--- src/rtl/isp_pkg.sv ---
// Shared types and constants for the ISP frame sequencer.
//   frame_state_t : frame sequencer states
//   cc_coeff_t    : one signed colour-correction coefficient (INT.FRAC)
//   cfg_is_valid  : crop-versus-frame geometry check used when start is requested
package isp_pkg;

  localparam int CC_INT_BITS  = 6;
  localparam int CC_FRAC_BITS = 6;
  localparam int CC_W         = CC_INT_BITS + CC_FRAC_BITS;

  localparam int DEFAULT_FLUSH_CYCLES   = 4;
  localparam int DEFAULT_TIMEOUT_CYCLES = 1048576;

  typedef logic signed [CC_W-1:0] cc_coeff_t;

  typedef enum logic [2:0] {
    ST_IDLE,
    ST_LOAD,
    ST_FLUSH,
    ST_RUN,
    ST_DONE
  } frame_state_t;

  // Crop must be non-empty and fit inside the raw frame.
  function automatic logic cfg_is_valid(input logic [15:0] fwidth,
                                        input logic [15:0] fheight,
                                        input logic [15:0] crop_width,
                                        input logic [15:0] crop_height);
    return (crop_width != 16'd0) && (crop_height != 16'd0) &&
           (crop_width <= fwidth) && (crop_height <= fheight);
  endfunction

endpackage

--- src/rtl/isp_cfg_shadow.sv ---
// Configuration validation and shadow capture for one frame.
//   clk, reset       : clock, asynchronous active-high reset
//   capture          : load every cfg_* into sh_* on this cycle
//   cfg_*            : live configuration inputs
//   cfg_valid        : combinational geometry check of the live configuration
//   sh_*             : configuration frozen for the current/last frame
//   expected         : crop_width*crop_height captured alongside the shadows
module isp_cfg_shadow
  import isp_pkg::*;
#(
  parameter int INT_BITS  = CC_INT_BITS,
  parameter int FRAC_BITS = CC_FRAC_BITS
) (
  input  logic                                clk,
  input  logic                                reset,
  input  logic                                capture,
  input  logic [15:0]                         cfg_fwidth,
  input  logic [15:0]                         cfg_fheight,
  input  logic [15:0]                         cfg_crop_width,
  input  logic [15:0]                         cfg_crop_height,
  input  logic [15:0]                         cfg_wb_mult,
  input  logic [15:0]                         cfg_cblack,
  input  logic signed [INT_BITS+FRAC_BITS-1:0] cfg_cc_coeff [9],
  output logic                                cfg_valid,
  output logic [15:0]                         sh_fwidth,
  output logic [15:0]                         sh_fheight,
  output logic [15:0]                         sh_crop_width,
  output logic [15:0]                         sh_crop_height,
  output logic [15:0]                         sh_wb_mult,
  output logic [15:0]                         sh_cblack,
  output logic signed [INT_BITS+FRAC_BITS-1:0] sh_cc_coeff [9],
  output logic [31:0]                         expected
);

  assign cfg_valid = cfg_is_valid(cfg_fwidth, cfg_fheight, cfg_crop_width, cfg_crop_height);

  always_ff @(posedge clk or posedge reset) begin
    if (reset) begin
      sh_fwidth      <= '0;
      sh_fheight     <= '0;
      sh_crop_width  <= '0;
      sh_crop_height <= '0;
      sh_wb_mult     <= '0;
      sh_cblack      <= '0;
      for (int i = 0; i < 9; i++) sh_cc_coeff[i] <= '0;
      expected       <= '0;
    end else if (capture) begin
      sh_fwidth      <= cfg_fwidth;
      sh_fheight     <= cfg_fheight;
      sh_crop_width  <= cfg_crop_width;
      sh_crop_height <= cfg_crop_height;
      sh_wb_mult     <= cfg_wb_mult;
      sh_cblack      <= cfg_cblack;
      for (int i = 0; i < 9; i++) sh_cc_coeff[i] <= cfg_cc_coeff[i];
      // 16x16 unsigned product always fits in 32 bits.
      expected       <= 32'(cfg_crop_width) * 32'(cfg_crop_height);
    end
  end

endmodule

--- src/rtl/isp_frame_ctrl.sv ---
// Frame-level sequencer for the demosaic/white-balance -> colour-conversion pipe.
//   clk, reset          : clock, asynchronous active-high reset
//   start, abort        : frame request (IDLE only) and frame termination
//   cfg_*               : per-frame configuration, captured in LOAD
//   pipe_data_v/done    : pixel-valid and frame-done from colour conversion
//   pipe_reset          : holds the pipeline in reset outside RUN
//   sh_*                : shadowed configuration driving the pipeline
//   busy                : high in every state except IDLE
//   cfg_err             : one-cycle pulse when start is rejected
//   frame_done          : one-cycle end-of-frame pulse
//   st_aborted/timeout/size_err, pix_count, frame_count : frame status
module isp_frame_ctrl
  import isp_pkg::*;
#(
  parameter int INT_BITS       = CC_INT_BITS,
  parameter int FRAC_BITS      = CC_FRAC_BITS,
  parameter int FLUSH_CYCLES   = DEFAULT_FLUSH_CYCLES,
  parameter int TIMEOUT_CYCLES = DEFAULT_TIMEOUT_CYCLES,
  parameter int CNT_W          = 32
) (
  input  logic                                clk,
  input  logic                                reset,
  input  logic                                start,
  input  logic                                abort,
  input  logic [15:0]                         cfg_fwidth,
  input  logic [15:0]                         cfg_fheight,
  input  logic [15:0]                         cfg_crop_width,
  input  logic [15:0]                         cfg_crop_height,
  input  logic [15:0]                         cfg_wb_mult,
  input  logic [15:0]                         cfg_cblack,
  input  logic signed [INT_BITS+FRAC_BITS-1:0] cfg_cc_coeff [9],
  input  logic                                pipe_data_v,
  input  logic                                pipe_done,
  output logic                                pipe_reset,
  output logic [15:0]                         sh_fwidth,
  output logic [15:0]                         sh_fheight,
  output logic [15:0]                         sh_crop_width,
  output logic [15:0]                         sh_crop_height,
  output logic [15:0]                         sh_wb_mult,
  output logic [15:0]                         sh_cblack,
  output logic signed [INT_BITS+FRAC_BITS-1:0] sh_cc_coeff [9],
  output logic                                busy,
  output logic                                cfg_err,
  output logic                                frame_done,
  output logic                                st_aborted,
  output logic                                st_timeout,
  output logic                                st_size_err,
  output logic [CNT_W-1:0]                    pix_count,
  output logic [CNT_W-1:0]                    frame_count
);

  localparam int FL_W = (FLUSH_CYCLES > 1) ? $clog2(FLUSH_CYCLES) : 1;
  localparam int IW   = $clog2(TIMEOUT_CYCLES + 1);

  frame_state_t   state;
  logic [FL_W-1:0] flush_cnt;
  logic [IW-1:0]   idle_cnt;
  logic            cfg_valid;
  logic [31:0]     expected;
  logic [CNT_W-1:0] pix_next;

  function automatic logic [CNT_W-1:0] sat_inc(input logic [CNT_W-1:0] v, input logic inc);
    return (inc && (v != '1)) ? v + 1'b1 : v;
  endfunction

  isp_cfg_shadow #(
    .INT_BITS  (INT_BITS),
    .FRAC_BITS (FRAC_BITS)
  ) u_shadow (
    .clk             (clk),
    .reset           (reset),
    .capture         (state == ST_LOAD),
    .cfg_fwidth      (cfg_fwidth),
    .cfg_fheight     (cfg_fheight),
    .cfg_crop_width  (cfg_crop_width),
    .cfg_crop_height (cfg_crop_height),
    .cfg_wb_mult     (cfg_wb_mult),
    .cfg_cblack      (cfg_cblack),
    .cfg_cc_coeff    (cfg_cc_coeff),
    .cfg_valid       (cfg_valid),
    .sh_fwidth       (sh_fwidth),
    .sh_fheight      (sh_fheight),
    .sh_crop_width   (sh_crop_width),
    .sh_crop_height  (sh_crop_height),
    .sh_wb_mult      (sh_wb_mult),
    .sh_cblack       (sh_cblack),
    .sh_cc_coeff     (sh_cc_coeff),
    .expected        (expected)
  );

  // Pixel count including a pixel that arrives on this cycle, so a pixel
  // coincident with pipe_done is part of the size comparison.
  assign pix_next = sat_inc(pix_count, pipe_data_v);

  always_ff @(posedge clk or posedge reset) begin
    if (reset) begin
      state       <= ST_IDLE;
      pipe_reset  <= 1'b1;
      busy        <= 1'b0;
      cfg_err     <= 1'b0;
      frame_done  <= 1'b0;
      st_aborted  <= 1'b0;
      st_timeout  <= 1'b0;
      st_size_err <= 1'b0;
      pix_count   <= '0;
      frame_count <= '0;
      flush_cnt   <= '0;
      idle_cnt    <= '0;
    end else begin
      cfg_err    <= 1'b0;
      frame_done <= 1'b0;
      case (state)
        ST_IDLE: begin
          if (start) begin
            if (cfg_valid) begin
              state       <= ST_LOAD;
              busy        <= 1'b1;
              pix_count   <= '0;
              st_aborted  <= 1'b0;
              st_timeout  <= 1'b0;
              st_size_err <= 1'b0;
            end else begin
              cfg_err <= 1'b1;
            end
          end
        end
        // Shadows are captured by the sub-module on this cycle even when
        // abort is seen here.
        ST_LOAD: begin
          if (abort) begin
            st_aborted  <= 1'b1;
            state       <= ST_DONE;
            frame_done  <= 1'b1;
            frame_count <= frame_count + 1'b1;
          end else begin
            state     <= ST_FLUSH;
            flush_cnt <= '0;
          end
        end
        ST_FLUSH: begin
          if (abort) begin
            st_aborted  <= 1'b1;
            state       <= ST_DONE;
            frame_done  <= 1'b1;
            frame_count <= frame_count + 1'b1;
          end else if (flush_cnt == FL_W'(FLUSH_CYCLES - 1)) begin
            state      <= ST_RUN;
            pipe_reset <= 1'b0;
            idle_cnt   <= '0;
          end else begin
            flush_cnt <= flush_cnt + 1'b1;
          end
        end
        // Priority: completion, then abort, then timeout.
        ST_RUN: begin
          pix_count <= pix_next;
          idle_cnt  <= pipe_data_v ? '0 : idle_cnt + 1'b1;
          if (pipe_done || abort || (idle_cnt == IW'(TIMEOUT_CYCLES))) begin
            state       <= ST_DONE;
            pipe_reset  <= 1'b1;
            frame_done  <= 1'b1;
            frame_count <= frame_count + 1'b1;
            if (pipe_done) begin
              st_size_err <= (64'(pix_next) != 64'(expected));
            end else if (abort) begin
              st_aborted <= 1'b1;
            end else begin
              st_timeout <= 1'b1;
            end
          end
        end
        ST_DONE: begin
          state <= ST_IDLE;
          busy  <= 1'b0;
        end
        default: begin
          state      <= ST_IDLE;
          pipe_reset <= 1'b1;
          busy       <= 1'b0;
        end
      endcase
    end
  end

endmodule

--- config.mk ---
export PLATFORM = asap7
export DESIGN_NAME = isp_frame_ctrl
export DESIGN_NICKNAME = d
export VERILOG_FILES = /design/src/rtl/isp_pkg.sv /design/src/rtl/isp_cfg_shadow.sv /design/src/rtl/isp_frame_ctrl.sv
export SDC_FILE = /design/constraint.sdc
export NUM_CORES = 2
export LEC_CHECK = 0
export ABC_CLOCK_PERIOD_IN_PS = 2180
export BUFFER_PORTS_ARGS = -buffer_cell BUFx2_ASAP7_75t_R
export CAP_MARGIN = 20
export CORE_ASPECT_RATIO = 0.9
export CORE_UTILIZATION = 60
export CORNER = BC
export DETAILED_ROUTE_END_ITERATION = 6
export PLACE_DENSITY = 0.85
export SKIP_CTS_REPAIR_TIMING = 1
export SYNTH_ARGS = -nofsm -noshare
export SYNTH_HDL_FRONTEND = slang
export SYNTH_SLANG_ARGS = --single-unit
export TNS_END_PERCENT = 100
--- constraint.sdc ---
# times in ps, capacitances in fF
create_clock -name clk -period 2180 [get_ports clk]
set_input_delay 109 -clock clk [delete_from_list [all_inputs] [get_ports clk]]
set_output_delay 109 -clock clk [all_outputs]
set_load 0.5 [all_outputs]
# == Word level (Yosys, flattened, before mapping) ==
# Index checks and enable logic that the tools add are counted.
# word_totals
ff_bits,333
output_inout_bits,275
wordCells,132
# op_classes
n_addsub,4
multipliers,1
magnitude_cmp,2
eq_ne,20
mux,48
bitwise,2
n_reduce_logical,27
# ops
cell,count
$mux W32,5
$pmux W32 S2,2
$add A32 B1 Y32 const B,2
$mux W21,3
$pmux W21 S2,1
$le A16 B16 Y1,2
$mul A16 B16 Y32,1
$ne A32 B32 Y1,1
$ne A32 B32 Y1 const B,1
$reduce_bool A16 Y1,2
$add A21 B1 Y21 const B,1
$eq A21 B21 Y1 const B,1
$mux W1,20
$ne A2 B2 Y1 const B,10
$mux W3,6
$pmux W3 S4,1
$reduce_and A3 Y1,4
$reduce_and A4 Y1,3
$reduce_and A5 Y1,2
$pmux W1 S2,4
$reduce_bool A2 Y1,4
$eq A3 B2 Y1 const B,2
$mux W2,3
$pmux W1 S3,2
15 further kinds,21

# == Logic depth before layout (Yosys ltp) ==
# depth
word_depth,7
mapped_depth,27
ltp_nobuf,24

# == Hierarchy ==
# Synthesis repeated with hierarchy kept, for this count alone.
# unflattened
cells_unflattened,2956
hier_area_um2,376.660
# modules_own_cells
mod,instances,cells_each,area_each_um2
isp_cfg_shadow,1,2275,282.298
isp_frame_ctrl,1,681,94.362

# == Least setup slack after synthesis ==
# No wires, ideal clock.
# synth_path
path_type,input to register
from,input cfg_crop_height[2]
to,register u_shadow.expected[31]
setup_time_ps,15.3
t_arrival_ps,725.4
setup_slack_ps,1439.3
cell_stages,26
path_cell_list,BUFx2 > BUFx2 > BUFx2 > AND2x2 > FAx1 > INVx1 > FAx1 > INVx1 > FAx1 > INVx1 > FAx1 > INVx1 > FAx1 > INVx1 > FAx1 > XOR2x2 > AND4x1 > AND3x1 > AO211x2 > AO32x1 > AND5x1 > OA31x2 > AO21x1 > OAI22x1 > OR4x1 > NAND3x1
# synth_between
elab_chain_cells,1
# synth_lines
item,line,text
"start, declared",isp_frame_ctrl.sv:28,"input logic [15:0] cfg_crop_height,"
$mul A16 B16 Y32,isp_cfg_shadow.sv:56,expected <= 32'(cfg_crop_width) * 32'(cfg_crop_height);
"end signal, assigned",isp_cfg_shadow.sv:56,
"end, declared",isp_cfg_shadow.sv:32,output logic [31:0] expected
# Every way passes these cells.
# A chain may end at the register's enable or synchronous reset.

# == Worst setup path in the final report ==
# Ends and elaborated chain as after synthesis.

==> key figures <==
STA
  – Final Max Slew Viols: 65
  – Worst slew pin tran: 393 ps
  – Slew headroom: -22.8%
  – Final hold viol count: 0
  – Clock skew: around 6.2 ps
  – Final worst-path cycle share: 31.9%
  – RSZ-0062 raised after global routing: no
  – TNS Setup: 0 ps
  – Finish-stage setup viols: 0
  – Fmax: 1440 MHz
  – Minimum clock period: 695 ps

Layout
  – Area delta synth->final: 14.7%
  – Most frequent cells in the layout: INVx1, BUFx2, DFFASRHQNx1, TIEHIx1, AND2x2
  – ANT cells: 0
  – Commonest non-fill, non-tap cell in the layout: INVx1
  – Fraction of layout cells with a size suffix above 1: around 44%
  – FILL cells: 3,104
  – Nets: 4,004

Die
  – Core area: ~620 um2
  – Die Span Y: between 20 and 30 um
  – Row count: just under 90
  – Die area: 727 um2
  – Initial Util: 60.7%
  – # IOs: between 400 and 500
  – Die Wd: 28.3 um

Status
  – Status: finished, violations left
  – Failing checks: max-slew violations

Yosys
  – Sequential share of the synthesized area: 33.7%
  – Avg Cell Area, Syn: 0.128 um2
  – Synth area leaders: DFFASRHQNx1, FAx1, INVx1, OA21x2, XNOR2x2
  – Post-synth top area share: 33.7%
  – Yosys warns: 1
  – Mapped Cells: 2,914
  – Yosys cell types: 48
  – Top cell type by total area after synthesis: DFFASRHQNx1
  – Yosys reg bits: 333
  – Top_reg_cell synth: DFFASRHQNx1
  – Synthesized area: 374 um2
  – Ys async rst share: 100%

Global route
  – Largest net degree at the start of global routing: 164
  – Vias in the first global route: between 20,000 and 25,000
  – Global route total overflow: 0
  – First-pass GRT wire length: 13,200 um
  – Total track usage: 14.0%

Worst setup path
  – CP Class: input pin to flip-flop
  – Critical Path Source Type: input pin
  – Data required time at the worst endpoint: 2233 ps
  – Worst EP arrival: 748 ps
  – Setup crit start: cfg_crop_height[2]
  – Critical Path End Type: flip-flop
  – CP max FO: 25
  – R2r startpoint: state[1]$_DFFE_PP0P_

Routing
  – Pre-antenna DRT Iters: 4
  – Routed WL: 8530 um
  – Vias per inst: 7.02
  – WL M3: 4100 um
  – Max layer used: M6
  – Wire length on M2: 2660 um
  – WL/cell: 2.22 um
  – Antenna viol nets, final: 0
  – DRC: 0
  – Via count: around 27,000
  – M4 wire length: 1330 um
  – DRT iter0 DRCs: 818

Pwr
  – Leak: roughly 0.26 uW
  – Pwr dens: 4910 nW/um2
  – Total power: approximately 2100 uW
  – Max rail drop VDD: 3850 uV

Clocking
  – Worst skew pair latency: 71 ps
  – Clk pin slew, worst setup/hold paths: 13 ps
  – Num CTS Buffers: 19
  – CTS tree: built
  – Root Buffer Master: BUFx8
  – H-Tree Depth: 1
  – Clk sinks: 333
  – Clock tree buffer depth: 3

Placement
  – Detailed Place HPWL: slightly below 7000 um
  – Routability cong.: 0.605
  – Buffers on Ports: 484

Min path
  – Min-Delay Startpoint: frame_count[31]$_DFFE_PP0P_
  – Hold Crit Class: flip-flop to flip-flop

Flow run
  – Max_cap viols: 0
-- final timing paths --
check	depth (start not counted)	slack, ps	endpoint
max	24	1485	u_shadow.expected[31]$_DFFE_PP0P_
min	2	42	frame_count[31]$_DFFE_PP0P_
max reg2reg	12	1726	frame_count[31]$_DFFE_PP0P_
min reg2reg	2	42	frame_count[31]$_DFFE_PP0P_
max in group asynchronous	5	1948	u_shadow.sh_crop_width[5]$_DFFE_PP0P_
min in group asynchronous	2	54	u_shadow.sh_cc_coeff[89]$_DFFE_PP0P_
-- synthesized netlist by cell type (all sizes together) (34+ instances only) --
| master | count |
|---|---|
| AO21 | 75 |
| MAJ | 34 |
| NOR2 | 48 |
| DFFASRHQN | 333 |
| XOR2 | 68 |
| FA | 186 |
| AND3 | 45 |
| OR3 | 62 |
| OA21 | 267 |
| XNOR2 | 165 |
| INV | 645 |
| OR4 | 37 |
| BUF | 152 |
| AND2 | 272 |
| OR2 | 209 |
| OAI21 | 38 |
| NAND2 | 125 |
-- flip-flops by register name, summed over array words and instances (netlist names), 2 cells and up --
signal	cells
u_shadow.sh_cc_coeff	108
frame_count	32
pix_count	32
u_shadow.expected	32
idle_cnt	21
u_shadow.sh_cblack	16
u_shadow.sh_crop_height	16
u_shadow.sh_crop_width	16
u_shadow.sh_fheight	16
u_shadow.sh_fwidth	16
u_shadow.sh_wb_mult	16
state	3
flush_cnt	2
-- routing by layer --
layer	global-route usage [%]	up-vias
M4	5.34	464
M5	4.01	2
M3	27.7	2267
M7	0	-
M1	-	9556
M2	31.8	14700
M6	0	0
-- power breakdown --
group	switching (uW)	total (uW)	internal, uW
Combinational	693	1520	831
Clock	88.7	175	86.4
Sequential	46.7	407	360
Total	828	2110	1280
-- cell families after synthesis --
kind of cell               synth area share (%)
and+or+nand+nor                            20.3
xor gates and xnor gates                   10.0
AOI/OAI and AO/OA                          14.1
DFF                                        33.7
other                                    0.0117
adders and majority gates                  11.3
buffers and inverters                      10.5
-- worst max-delay path: stages --
cell     delay (ps)
BUFx2            33
AND2x2           28
FAx1             29
INVx1            13
FAx1             31
INVx1            13
FAx1             33
INVx1            14
FAx1             32
INVx1            15
FAx1             30
INVx1            12
FAx1             74
XOR2x2           40
AND4x1           25
AND3x1           26
AO211x2          25
AO32x1           25
AND5x1           36
OA31x2           26
AO21x1           15
OAI22x1          11
OR4x1            31
NAND3x1          10
-- stage by stage --
stage / area, um2 / hold slack [ps] / utilization [%] / setup slack, ps / cells
5_1_grt: 429 / 43.2 / 69.6 / 1462 / 3839
3_3_place_gp: 420 / 41.8 / 68.1 / 1426 / 3802
4_1_cts: 429 / 42.5 / 69.5 / 1491 / 3837
6_report: 429 / 42.3 / 69.6 / 1485 / 3839
2_1_floorplan: 389 / 39.0 / - / 1212 / 3246
3_5_place_dp: 420 / 42.2 / 68.2 / 1419 / 3803
-- layout make-up --
type / count / area, um2 / area share (%)
clock buffer: 23 / 6.36 / 1.48
tap: 218 / 6.36 / 1.48
sequential: 333 / 126 / 29.4
clock inverter: 11 / 1.85 / 0.431
inverter: 645 / 28.2 / 6.58
tie: 333 / 14.6 / 3.39
multi-input combinational: 1783 / 209 / 48.6
timing repair buffer: 493 / 37.0 / 8.62
Note: power is estimated with default switching activity, not from simulation.
